==> src/rtl/data_mem_arbiter.sv <==
// Arbiter sharing one single-port data memory between port C (CPU) and port D (debug/loader).
// Build option ARB_ROUND_ROBIN_EN: round-robin on conflict; undefined = fixed priority to port C.
module data_mem_arbiter #(
  parameter int ADDR_W = 6,
  parameter int DATA_W = 8,
  parameter int CNT_W  = 8
) (
  input  logic              clk,
  input  logic              reset_n,
  input  logic              c_req,
  input  logic              c_we,
  input  logic [ADDR_W-1:0] c_addr,
  input  logic [DATA_W-1:0] c_wdata,
  output logic              c_gnt,
  output logic              c_rvalid,
  output logic [DATA_W-1:0] c_rdata,
  input  logic              d_req,
  input  logic              d_we,
  input  logic [ADDR_W-1:0] d_addr,
  input  logic [DATA_W-1:0] d_wdata,
  output logic              d_gnt,
  output logic              d_rvalid,
  output logic [DATA_W-1:0] d_rdata,
  output logic              mem_read,
  output logic              mem_write,
  output logic [ADDR_W-1:0] mem_addr,
  output logic [DATA_W-1:0] mem_wdata,
  input  logic [DATA_W-1:0] mem_rdata,
  output logic              busy,
  output logic [CNT_W-1:0]  conflict_cnt
);

`ifdef ARB_ROUND_ROBIN_EN
  localparam bit RR_EN = 1'b1;
`else
  localparam bit RR_EN = 1'b0;
`endif

  typedef enum logic [1:0] {IDLE, ACCESS, RDWAIT} state_t;

  state_t            state;
  logic              last_win;  // 0 = C, 1 = D
  logic              owner;
  logic              win;
  logic              win_we;
  logic [ADDR_W-1:0] win_addr;
  logic [DATA_W-1:0] win_wdata;
  logic              conflict;

  always_comb begin
    conflict = c_req && d_req;
    if (conflict) win = RR_EN ? ~last_win : 1'b0;
    else          win = ~c_req;
    win_we    = win ? d_we    : c_we;
    win_addr  = win ? d_addr  : c_addr;
    win_wdata = win ? d_wdata : c_wdata;
  end

  always_ff @(posedge clk or negedge reset_n) begin
    if (!reset_n) begin
      state        <= IDLE;
      last_win     <= 1'b1;
      owner        <= 1'b0;
      c_gnt        <= 1'b0;
      d_gnt        <= 1'b0;
      c_rvalid     <= 1'b0;
      d_rvalid     <= 1'b0;
      c_rdata      <= '0;
      d_rdata      <= '0;
      mem_read     <= 1'b0;
      mem_write    <= 1'b0;
      mem_addr     <= '0;
      mem_wdata    <= '0;
      busy         <= 1'b0;
      conflict_cnt <= '0;
    end else begin
      c_gnt     <= 1'b0;
      d_gnt     <= 1'b0;
      c_rvalid  <= 1'b0;
      d_rvalid  <= 1'b0;
      mem_read  <= 1'b0;
      mem_write <= 1'b0;
      case (state)
        IDLE: begin
          if (c_req || d_req) begin
            owner     <= win;
            last_win  <= win;
            mem_addr  <= win_addr;
            mem_wdata <= win_wdata;
            mem_read  <= ~win_we;
            mem_write <= win_we;
            c_gnt     <= ~win;
            d_gnt     <= win;
            busy      <= 1'b1;
            state     <= ACCESS;
            if (conflict && conflict_cnt != {CNT_W{1'b1}})
              conflict_cnt <= conflict_cnt + CNT_W'(1);
          end
        end
        ACCESS: begin
          // mem_read is still high this cycle only for a read access
          if (mem_read) begin
            state <= RDWAIT;
          end else begin
            state <= IDLE;
            busy  <= 1'b0;
          end
        end
        RDWAIT: begin
          state <= IDLE;
          busy  <= 1'b0;
          if (owner) begin
            d_rdata  <= mem_rdata;
            d_rvalid <= 1'b1;
          end else begin
            c_rdata  <= mem_rdata;
            c_rvalid <= 1'b1;
          end
        end
        default: begin
          state <= IDLE;
          busy  <= 1'b0;
        end
      endcase
    end
  end

endmodule

==> config.mk <==
export PLATFORM = ihp-sg13g2
export DESIGN_NAME = data_mem_arbiter
export DESIGN_NICKNAME = d
export VERILOG_FILES = /design/src/rtl/data_mem_arbiter.sv
export SDC_FILE = /design/constraint.sdc
export NUM_CORES = 1
export LEC_CHECK = 0
export ABC_AREA = 1
export BUFFER_PORTS_ARGS = -buffer_cell sg13g2_buf_2
export CAP_MARGIN = 20
export CORE_MARGIN = 24
export CORE_UTILIZATION = 27
export DETAILED_ROUTE_END_ITERATION = 8
export GPL_ROUTABILITY_DRIVEN = 1
export SYNTH_ARGS = -nofsm -noshare
export SYNTH_HDL_FRONTEND = slang
export SYNTH_SLANG_ARGS = --single-unit
==> constraint.sdc <==
create_clock -name clk -period 1.8 [get_ports clk]
set_clock_uncertainty 0.05 [all_clocks]
set_input_delay 0.54 -clock clk [delete_from_list [all_inputs] [get_ports clk]]
set_output_delay 0.54 -clock clk [all_outputs]
set_load 0.1 [all_outputs]
==> impl_table.tex, run 1 <==
\begin{tabular}{lr}
\hline
Metric & Value \\
\hline
\multicolumn{2}{l}{\textbf{Power}} \\
Net switching share of the total power & 0.4317 \\
Leakage power & 551.5 nW \\
Maximum resistive drop on vdd & 6.720 mV \\
Proportion of power drawn by flip-flops and latches & 0.476 \\
Pwr Density & about 900 mW/mm² \\
Share of power burned in combinational logic & 0.430 \\
Total power after layout & 4.304 mW \\
Clock group share of total power & 0.094 \\
Internal power & 2.445 mW \\
Net load switching power & approximately 1.9 mW \\
\multicolumn{2}{l}{\textbf{Global routing}} \\
Number of global-route vias before repair & about 1800 \\
Wire length of the first global-routing pass & between 10000 and 15000 µm \\
Maximum number of pins on one net before global-route repair & 9 \\
Initial antenna violation count & 0 \\
GRT Total Usage & 0.04323 \\
Overall overflow remaining after global route & 0 \\
\multicolumn{2}{l}{\textbf{Cells and area}} \\
Final net count & between 300 and 400 \\
Share of layout cells above drive strength 1 & 0.3221 \\
Area growth from synthesis to final layout & 26.98\% \\
Final design area excluding fillers & between 0.004 and 0.005 mm² \\
Number of antenna cells inserted & 0 \\
\multicolumn{2}{l}{\textbf{STA}} \\
Final worst-path cycle share & 0.7459 \\
Setup repair after global routing missed its margin & false \\
Pins over their slew limit & 0 \\
Post-layout min period & 1.343 ns \\
Max transition margin & 0.9050 \\
Max-fanout violation count & 0 \\
Fmax & 744.9 MHz \\
Final setup violation count & 0 \\
Number of hold violations in the final report & 0 \\
Final-layout setup total negative slack & 0 ns \\
Worst slew pin tran & between 0.2 and 0.25 ns \\
\multicolumn{2}{l}{\textbf{Logic synthesis}} \\
Gate count of the mapped netlist & about 220 \\
Yosys reg bits & 48 \\
Most area-consuming cells after synthesis & dfrbpq\_1, o21ai\_1, nand2\_1, nand2b\_1, inv\_1 \\
Mapped Nets & 259 \\
Part of the Yosys area used for sequential elements & 0.6267 \\
Ranking of synthesized cells by instance count & o21ai\_1, dfrbpq\_1, nand2\_1 \\
Fraction of post-synthesis cell area in the top cell type by area & 0.6267 \\
Area of the mapped netlist & $\sim$0.0038 mm² \\
Unique cell type count in the Yosys netlist & 20 \\
Total number of yosys warnings & 1 \\
Cell with the most instances after synthesis & o21ai\_1 \\
Cell taking the most area after synthesis & dfrbpq\_1 \\
Avg Inst Size Synth & about 17 µm² \\
Top flip-flop cell by instance count after synthesis & dfrbpq\_1 \\
\multicolumn{2}{l}{\textbf{Floorplanning}} \\
Height of the chip & between 150 and 200 µm \\
Floorplan Core Area & between 0.01 and 0.015 mm² \\
Starting density of the core & 0.2814 \\
Well Taps & 0 \\
Site row count & 30 \\
Total Die Area & 0.02752 mm² \\
I/O pin count & just under 90 \\
DIE WIDTH & roughly 170 µm \\
\multicolumn{2}{l}{\textbf{Routing}} \\
Final Routed Wirelength & between 8000 and 9000 µm \\
Metal2 WL & approximately 5000 µm \\
DR top layer & Metal4 \\
Count of TritonRoute iterations in the first routing pass & 4 \\
Remaining design rule violation count & 0 \\
Antenna Nets Post-Route & 0 \\
Starting DRC count in detailed routing & between 90 and 100 \\
Via count & between 1500 and 2000 \\
Per-cell via count in the routed design & 5.242 \\
Metal3 WL post-DR & 3507 µm \\
DR WL Metal4 & just under 100 µm \\
Average detailed-routed wire length per instance & approximately 26 µm \\
\multicolumn{2}{l}{\textbf{Worst setup path}} \\
Largest incremental delay on the critical path & 0.26 ns \\
Worst-path cell with the longest stage delay & dfrbpq\_1 \\
Worst Path Max Fanout & 6 \\
Arrival time at the worst endpoint & 0.75 ns \\
Crit-path leading delay family & flip-flops \\
Crit path kind & flop to primary output \\
CP Cell Sequence & buf\_2 \\
Critical path buffers and inverters & 1 \\
Required time of the worst setup path & $\sim$1.2 ns \\
Nature of the critical path endpoint & primary output \\
Startpoint type of the worst setup path & flop \\
Worst R2R Setup Slack & 0.70 ns \\
\multicolumn{2}{l}{\textbf{Clocking}} \\
Root Buffer & buf\_4 \\
Clock net sink count & between 40 and 50 \\
Worst-path clk slew & 0.04 ns \\
\# hold bufs at CTS & 0 \\
Maximum level of the CTS H-tree & 3 \\
Clock tree from TritonCTS & built \\
Post CTS Setup Buffer Count & 0 \\
Gates resized, CTS repair & 0 \\
Total clock buffers created by CTS & 9 \\
Clock Latency Late Sink & between 0.2 and 0.25 ns \\
Number of buffers on the longest clock path & 2 \\
\multicolumn{2}{l}{\textbf{Run}} \\
Max-cap violation count & 0 \\
\multicolumn{2}{l}{\textbf{Placement}} \\
Total cell area at the placement stage & $\sim$0.0046 mm² \\
Number of buffers added on ports & 86 \\
Last weighted congestion value of the routability-driven placer & approximately 0.52 \\
Post-detailed-placement half-perimeter wirelength & approximately 7200 µm \\
\multicolumn{2}{l}{\textbf{Hold path}} \\
Worst hold path class & flop to flop \\
\multicolumn{2}{l}{\textbf{Outcome}} \\
Status & finished, final reports clean \\
\hline
\end{tabular}
-- metrics by stage --
stage / cells / worst slack (ns) / util / hold WS, ns
3_5_place_dp: 317 / 0.3690 / 0.3475 / 0.2307
3_3_place_gp: 317 / 0.3819 / 0.3475 / 0.2272
4_1_cts: 326 / 0.4357 / 0.3573 / 0.2447
6_report: 326 / 0.4575 / 0.3573 / 0.2418
2_1_floorplan: 217 / 0.5649 / - / 0.2472
5_1_grt: 326 / 0.3923 / 0.3573 / 0.2547
-- final timing paths --
path	start	to	cells past startpoint
min	c_rdata[5]	c_rdata[5]	2
max in group asynchronous	reset_n	c_rdata[0]	3
max	conflict_cnt[0]	conflict_cnt[0]	1
max reg2reg	conflict_cnt[0]	conflict_cnt[3]	7
min in group asynchronous	reset_n	owner	1
min reg2reg	c_rdata[5]	c_rdata[5]	2
-- power by group through the flow --
stage | combinational, mW | sequential (mW) | clock (mW)
global placement | 1.86 | 2.07 | 0
finish | 1.85 | 2.05 | 0.403
global route | 1.94 | 2.08 | 0.469
CTS | 1.88 | 2.06 | 0.424
floorplan | 0.263 | 3.25 | 0
detailed placement | 1.87 | 2.07 | 0
-- layout make-up --
type | instances | area, µm²
fill | 909 | 8571
clock buffer | 9 | 130.6
timing repair buffer | 109 | 950.7
sequential | 48 | 2351
multi-input combinational | 139 | 1214
inverter | 21 | 117.9
-- layer usage --
metal | global-route usage | vias up
Metal1 | - | 951
Metal2 | 0.1125 | 744
Metal3 | 0.06557 | 14
Metal4 | 0 | 0
Metal5 | 0 | -
-- logic make-up (layout without fill, tap and decap cells) --
family	after synthesis	count (layout)	synth area share
AND/OR/NAND/NOR	82	82	0.1784
XOR/XNOR	5	5	0.01934
flip-flops	48	48	0.6267
buffers and inverters	30	139	0.04981
AO/OA/AOI/OAI	52	52	0.1257
-- cell usage in the layout (no fill, tap or decap), drive strengths merged, types with 3 or more instances in the layout --
master	count
inv	21
nand2b	15
dfrbpq	48
o21ai	50
xnor2	4
nor2	13
buf	118
nand3	3
nor3	3
nand2	44
-- state kept, by name (all words and copies together) (netlist names), 2 cells and up --
| signal | flops |
|---|---|
| c_rdata | 8 |
| d_rdata | 8 |
| conflict_cnt | 8 |
| state | 2 |
| mem_addr | 6 |
| mem_wdata | 8 |
(Power assumes the default switching activity.)
==> run 2: changes to the inputs <==
ABC_AREA = 0   (was 1)
clock period = 1.3 ns   (was 1.8 ns; I/O delays follow)
==> impl_table.tex, run 2 <==
\begin{tabular}{lr}
\hline
Metric & Value \\
\hline
\multicolumn{2}{l}{\textbf{Power}} \\
Clock group share of total power & 0.091 (-0.003) \\
Pwr Density & 1279 mW/mm² (+42\%) \\
Proportion of power drawn by flip-flops and latches & 0.474 (-0.002) \\
Internal power & 3.519 mW (+44\%) \\
Leakage power & 555.6 nW (+0.75\%) \\
Net switching share of the total power & 0.4222 (-0.009503) \\
Net load switching power & 2.571 mW (+38\%) \\
Total power after layout & 6.090 mW (+42\%) \\
Maximum resistive drop on vdd & 8.523 mV (+27\%) \\
Share of power burned in combinational logic & 0.434 (+0.004) \\
\multicolumn{2}{l}{\textbf{Cells and area}} \\
Fill cell instance count of the final layout & 870 (-4.3\%) \\
Share of layout cells above drive strength 1 & 0.3664 (+0.04435) \\
Most frequent standard cell in the layout excluding fill and tap cells & buf\_2 \\
Highest-count cells in the layout ignoring fill and taps & buf\_2, dfrbpq\_1, nand2\_1 \\
Core occupancy in the finished layout & 0.3585 (+0.001191) \\
Area growth from synthesis to final layout & 28.31\% \\
Final design area excluding fillers & 0.004761 mm² (about the same) \\
Final net count & 336 (-9.2\%) \\
Number of antenna cells inserted & 0 (unchanged) \\
Final cell count without fillers & 292 (-10\%) \\
\multicolumn{2}{l}{\textbf{Logic synthesis}} \\
Avg Inst Size Synth & 20.39 µm² (+18\%) \\
Gate count of the mapped netlist & 182 (-16\%) \\
Xor and xnor area share after synthesis & 0.003912 (-0.01543) \\
Most area-consuming cells after synthesis & dfrbpq\_1, mux2\_1, a21oi\_1, nand2\_1, nor2b\_1 \\
Total number of yosys warnings & 1 (unchanged) \\
Proportion of synthesized area in mux cells & 0.09829 (+0.09829) \\
Fraction of post-synthesis cell area in the top cell type by area & 0.6337 (+0.007048) \\
Top flip-flop cell by instance count after synthesis & dfrbpq\_1 \\
Mapped Nets & 224 (-14\%) \\
Combinational family with the most area after synthesis & simple AND/OR/NAND/NOR gates \\
Cell taking the most area after synthesis & dfrbpq\_1 \\
Cell with the most instances after synthesis & dfrbpq\_1 \\
Unique cell type count in the Yosys netlist & 23 (+15\%) \\
Yosys reg bits & 48 (unchanged) \\
Part of the Yosys area used for sequential elements & 0.6337 (+0.007048) \\
Synthesized-area fraction occupied by ao, oa, aoi and oai cells & 0.08704 (-0.03868) \\
Area of the mapped netlist & 0.003710 mm² (-1.1\%) \\
Ranking of synthesized cells by instance count & dfrbpq\_1, nand2\_1, mux2\_1 \\
Simple logic cell fraction of the synthesized area & 0.1408 (-0.03760) \\
\multicolumn{2}{l}{\textbf{Clocking}} \\
Clock tree from TritonCTS & built \\
Total clock buffers created by CTS & 9 (unchanged) \\
\# hold bufs at CTS & 0 (unchanged) \\
Worst-path clk slew & 0.05 ns (about the same) \\
Number of buffers on the longest clock path & 2 (unchanged) \\
Clock net sink count & 48 (unchanged) \\
Clock Latency Late Sink & 0.23 ns (about the same) \\
Post CTS Setup Buffer Count & 0 (unchanged) \\
Maximum level of the CTS H-tree & 3 (unchanged) \\
Root Buffer & buf\_4 \\
Gates resized, CTS repair & 0 (unchanged) \\
\multicolumn{2}{l}{\textbf{Floorplanning}} \\
Height of the chip & 165.2 µm (-0.40\%) \\
Total Die Area & 0.02730 mm² (-0.79\%) \\
Floorplan Core Area & 0.01328 mm² (-0.41\%) \\
Well Taps & 0 (unchanged) \\
Site row count & 30 (unchanged) \\
DIE WIDTH & 165.2 µm (-0.40\%) \\
I/O pin count & 87 (unchanged) \\
Starting density of the core & 0.2794 (-0.001989) \\
\multicolumn{2}{l}{\textbf{Hold path}} \\
Endpoint with the worst hold slack & mem\_addr[4] \\
Hold wc startpoint & mem\_addr[4] \\
Number of stages on the worst hold path & 2 (unchanged) \\
Worst hold path class & flop to flop \\
\multicolumn{2}{l}{\textbf{STA}} \\
Smallest setup slack after layout & 0.1149 ns (-0.3426 ns) \\
Final-layout setup total negative slack & 0 ns (unchanged) \\
Worst slew pin tran & 0.2243 ns (-0.01388 ns) \\
Setup repair after global routing missed its margin & false \\
Number of hold violations in the final report & 0 (unchanged) \\
Pins over their slew limit & 0 (unchanged) \\
Fmax & 843.8 MHz \\
Final setup violation count & 0 (unchanged) \\
Post-layout min period & $\sim$1.2 ns \\
Max transition margin & 0.9106 (+0.005536) \\
Max-fanout violation count & 0 (unchanged) \\
Tightest hold margin & 0.2328 ns (-0.009017 ns) \\
Final worst-path cycle share & 0.9116 \\
\multicolumn{2}{l}{\textbf{Global routing}} \\
Initial antenna violation count & 0 (unchanged) \\
Overall overflow remaining after global route & 0 (unchanged) \\
Wire length of the first global-routing pass & 12020 µm (-6.9\%) \\
Maximum number of pins on one net before global-route repair & 9 (unchanged) \\
GRT Total Usage & 0.04214 (-0.001094) \\
Number of global-route vias before repair & 1765 (-2.4\%) \\
\multicolumn{2}{l}{\textbf{Routing}} \\
Count of TritonRoute iterations in the first routing pass & 4 (unchanged) \\
Final Routed Wirelength & 8240 µm (-4.5\%) \\
Metal3 WL post-DR & 4194 µm (+20\%) \\
Average detailed-routed wire length per instance & 28.22 µm (+6.6\%) \\
Per-cell via count in the routed design & 5.336 (+1.8\%) \\
DR WL Metal4 & 33 µm (-66\%) \\
Antenna Nets Post-Route & 0 (unchanged) \\
Starting DRC count in detailed routing & 71 (-26\%) \\
Remaining design rule violation count & 0 (unchanged) \\
Via count & 1558 (-8.8\%) \\
Metal2 WL & 4012 µm (-20\%) \\
\multicolumn{2}{l}{\textbf{Placement}} \\
Last weighted congestion value of the routability-driven placer & 0.5860 (+13\%) \\
Post-detailed-placement half-perimeter wirelength & 6890 µm (-4.9\%) \\
Number of buffers added on ports & 86 (unchanged) \\
Total cell area at the placement stage & 0.004630 mm² (about the same) \\
Total instance count after detailed placement & 283 (-11\%) \\
DP Worst Slack & 0.08043 ns (-0.2886 ns) \\
\multicolumn{2}{l}{\textbf{Worst setup path}} \\
Startpoint of the worst register-to-register path & state[1] \\
Worst-path cell with the longest stage delay & dfrbpq\_1 \\
Startpoint type of the worst setup path & flop \\
Worst Path Max Fanout & 8 (+2) \\
Largest incremental delay on the critical path & 0.26 ns (about the same) \\
Nature of the critical path endpoint & primary output \\
Worst reg2reg path depth & 4 (-3) \\
CP Cell Sequence & buf\_2 \\
Arrival time at the worst endpoint & 0.75 ns (about the same) \\
Critical path buffers and inverters & 1 (unchanged) \\
Crit-path leading delay family & flip-flops \\
Required time of the worst setup path & 0.86 ns (-0.35 ns) \\
Crit path kind & flop to primary output \\
Capturing point of the worst reg2reg path & c\_rdata[2] \\
Worst R2R Setup Slack & 0.24 ns (-0.46 ns) \\
\multicolumn{2}{l}{\textbf{Outcome}} \\
Status & finished, final reports clean \\
\multicolumn{2}{l}{\textbf{Run}} \\
Max-cap violation count & 0 (unchanged) \\
\hline
\end{tabular}
[run 2: logic make-up after synthesis]
family,Yosys count
AOI/OAI and AO/OA,35
xor gates and xnor gates,1
and+or+nand+nor,59
buffers and inverters,19
DFF,48
muxes,20
[run 2: worst max path at each step]
stage	to	slack [ns]	startpoint	cells after the start
after detailed placement	mem_write	0.08	c_req	5
final	conflict_cnt[1]	0.11	conflict_cnt[1]	1
after CTS	conflict_cnt[1]	0.1	conflict_cnt[1]	1
after global placement	mem_write	0.1	c_req	5
after floorplan	conflict_cnt[4]	0.04	conflict_cnt[0]	4
after global routing	conflict_cnt[1]	0.04	conflict_cnt[1]	1
[run 2: cell type report]
type / count / area [µm²] / share of cell area
timing repair buffer: 111 / 1005 / 0.2111
multi-input combinational: 115 / 1225 / 0.2572
inverter: 9 / 48.99 / 0.01029
clock buffer: 9 / 130.6 / 0.02744
sequential: 48 / 2351 / 0.4939
[run 2: worst reg2reg max path, stage delays in order (launching register included)]
cell and delay [ns]:
dfrbpq_1 0.23, nor2b_1 0.15, and2_1 0.19, buf_2 0.16, mux2_1 0.17
[run 2: power groups by stage]
| stage | logic [mW] | registers [mW] | clock network (mW) |
|---|---|---|---|
| after global placement | 2.67 | 2.91 | 0 |
| after global routing | 2.76 | 2.95 | 0.638 |
| final | 2.64 | 2.89 | 0.557 |
| after floorplan | 0.384 | 4.59 | 0 |
| after detailed placement | 2.68 | 2.93 | 0 |
| after CTS | 2.69 | 2.90 | 0.584 |
[run 2: layer usage]
layer	up-vias	share of wire	GRT usage
Metal5	-	0	0
Metal1	872	-	-
Metal3	4	0.51	0.07634
Metal4	0	0.0040	0
Metal2	682	0.49	0.09381
==> run 3: changes to the inputs <==
==> constraint.sdc (replaced) <==
create_clock -name clk -period 1.3 [get_ports clk]
set_clock_uncertainty 0.05 [all_clocks]
set_input_delay 0.065 -clock clk [delete_from_list [all_inputs] [get_ports clk]]
set_output_delay 0.065 -clock clk [all_outputs]
set_load 0.1 [all_outputs]
==> impl_table.tex, run 3 (same netlist as run 2, synthesis figures left out) <==
\begin{tabular}{lr}
\hline
Metric & Value \\
\hline
\multicolumn{2}{l}{\textbf{Cells and area}} \\
Final net count & 358 (+6.5\%) \\
Share of layout cells above drive strength 1 & 0.3248 (-0.04160) \\
Area growth from synthesis to final layout & 37.60\% \\
Number of antenna cells inserted & 0 (unchanged) \\
Storage element area & 0.002351 mm² (unchanged) \\
Highest-count cells in the layout ignoring fill and taps & buf\_2, dfrbpq\_1, dlygate4sd3\_1 \\
Combined area of the multi-input logic cells & 0.001225 mm² (unchanged) \\
Fill cell instance count of the final layout & 833 (-4.3\%) \\
Most frequent standard cell in the layout excluding fill and tap cells & buf\_2 \\
\multicolumn{2}{l}{\textbf{STA}} \\
Setup repair after global routing missed its margin & false \\
Worst slew pin tran & 0.3855 ns (+0.1612 ns) \\
Fmax & 853.8 MHz (+1.2\%) \\
Final worst-path cycle share & 0.9009 (-0.01071) \\
Number of hold violations in the final report & 0 (unchanged) \\
Smallest setup slack after layout & 0.1288 ns (+0.01392 ns) \\
Post-layout min period & 1.171 ns (-0.01392 ns) \\
Final setup violation count & 0 (unchanged) \\
Final-layout setup total negative slack & 0 ns (unchanged) \\
Pins over their slew limit & 0 (unchanged) \\
Max transition margin & 0.8463 (-0.06429) \\
Max-fanout violation count & 0 (unchanged) \\
\multicolumn{2}{l}{\textbf{Hold path}} \\
Worst hold path class & input port to flop \\
\multicolumn{2}{l}{\textbf{Global routing}} \\
Number of global-route vias before repair & 1843 (+4.4\%) \\
Overall overflow remaining after global route & 0 (unchanged) \\
Initial antenna violation count & 0 (unchanged) \\
Wire length of the first global-routing pass & 12940 µm (+7.6\%) \\
GRT Total Usage & 0.04435 (+0.002210) \\
Maximum number of pins on one net before global-route repair & 9 (unchanged) \\
\multicolumn{2}{l}{\textbf{Worst setup path}} \\
Worst Path Max Fanout & 7 (-1) \\
Arrival time at the worst endpoint & 1.22 ns (+0.47 ns) \\
Worst-path cell with the longest stage delay & dlygate4sd3\_1 \\
Crit path kind & input port to flop \\
Required time of the worst setup path & 1.35 ns (+0.49 ns) \\
Most Frequent Cell on Critical Path & o21ai\_1 \\
Startpoint type of the worst setup path & input port \\
Nature of the critical path endpoint & flop \\
Crit-path leading delay family & buffers and inverters \\
Largest incremental delay on the critical path & 0.36 ns (+0.10 ns) \\
Worst R2R Setup Slack & 0.21 ns (-0.03 ns) \\
CP Cell Sequence & dlygate4sd3\_1 -> buf\_2 -> o21ai\_1 -> buf\_1 -> nand2\_1 -> o21ai\_1 \\
Critical path buffers and inverters & 3 (+2) \\
\multicolumn{2}{l}{\textbf{Routing}} \\
Per-cell via count in the routed design & 5.245 (-1.7\%) \\
Average detailed-routed wire length per instance & 27.65 µm (-2.0\%) \\
Final Routed Wirelength & 8681 µm (+5.4\%) \\
Antenna Nets Post-Route & 0 (unchanged) \\
Remaining design rule violation count & 0 (unchanged) \\
Via count & 1647 (+5.7\%) \\
Starting DRC count in detailed routing & 82 (+15\%) \\
Count of TritonRoute iterations in the first routing pass & 4 (unchanged) \\
\multicolumn{2}{l}{\textbf{Floorplanning}} \\
Starting density of the core & 0.2794 (unchanged) \\
Floorplan Core Area & 0.01328 mm² (unchanged) \\
Total Die Area & 0.02730 mm² (unchanged) \\
Site row count & 30 (unchanged) \\
DIE WIDTH & 165.2 µm (unchanged) \\
I/O pin count & 87 (unchanged) \\
Height of the chip & 165.2 µm (unchanged) \\
Well Taps & 0 (unchanged) \\
\multicolumn{2}{l}{\textbf{Outcome}} \\
Status & finished, final reports clean \\
\multicolumn{2}{l}{\textbf{Placement}} \\
Number of buffers added on ports & 86 (unchanged) \\
Last weighted congestion value of the routability-driven placer & 0.5662 (-3.4\%) \\
Post-detailed-placement half-perimeter wirelength & 7058 µm (+2.5\%) \\
DP Worst Slack & 0.2196 ns (+0.1392 ns) \\
\multicolumn{2}{l}{\textbf{Run}} \\
Max-cap violation count & 0 (unchanged) \\
\multicolumn{2}{l}{\textbf{Clocking}} \\
Clock net sink count & 48 (unchanged) \\
Worst-path clk slew & 0.04 ns (about the same) \\
Maximum level of the CTS H-tree & 3 (unchanged) \\
Number of buffers on the longest clock path & 2 (unchanged) \\
Post CTS Setup Buffer Count & 0 (unchanged) \\
Clock tree from TritonCTS & built \\
Root Buffer & buf\_4 \\
Total clock buffers created by CTS & 9 (unchanged) \\
Clock Latency Late Sink & 0.23 ns (about the same) \\
\multicolumn{2}{l}{\textbf{Power}} \\
Pwr Density & 1201 mW/mm² (-6.1\%) \\
Total power after layout & 6.133 mW (+0.71\%) \\
Leakage power & 544.8 nW (-2.0\%) \\
Maximum resistive drop on vdd & 11.70 mV (+37\%) \\
\hline
\end{tabular}
## run 3: cell count changes in the layout (fill, tap and decap cells not counted), sizes merged
cell and delta:
dlygate4sd3 +24, buf -2
## run 3: timing repair
action / 4_1_cts / 5_1_grt
gates resized for setup: 0 / 0
hold buffers: 24 / 0
endpoints found under the hold margin: 31 / 0
## run 3: worst register-to-register path, stage by stage, from the launching register on
cell and delay [ns]:
dfrbpq_1 0.21, nor2_1 0.15, o21ai_1 0.25, buf_1 0.18, o21ai_1 0.11
## run 3: metrics by stage
step,hold WS (ns),utilization,instance area (µm²),cells
after global routing,0.01501,0.3844,5106,314
after floorplan,0.1094,-,3710,182
after detailed placement,0.2064,0.3451,4583,281
after global placement,0.1945,0.3451,4583,281
after CTS,0.01727,0.3844,5106,314
final,0.02841,0.3844,5106,314
## run 3: per-layer routing
metal	vias up	global-route usage	wire length (µm)
Metal3	8	0.07986	4196
Metal2	722	0.09936	4467
Metal4	0	0	17
Metal1	917	-	-
Metal5	-	0	0
## run 3: worst paths after layout
| path | from | to | cells after the start |
|---|---|---|---|
| max | c_req | mem_wdata[0] | 6 |
| min | c_wdata[4] | mem_wdata[4] | 3 |
| max reg2reg | state[0] | mem_wdata[0] | 4 |
| min reg2reg | mem_wdata[7] | mem_wdata[7] | 2 |
| max in group asynchronous | reset_n | owner | 3 |
| min in group asynchronous | reset_n | c_rdata[5] | 2 |
## run 3: where the power goes
group	internal [mW]	switching, mW
clock network	0.254	0.303
registers	2.70	0.196
logic	0.588	2.09
total	3.54	2.59
## run 3: cell type report
cell class / count / area share
flip-flops and latches: 48 / 0.4606
repair buffers: 133 / 0.2644
multi-input cells: 115 / 0.2399
clock buffers: 9 / 0.02559
inverters: 9 / 0.009595
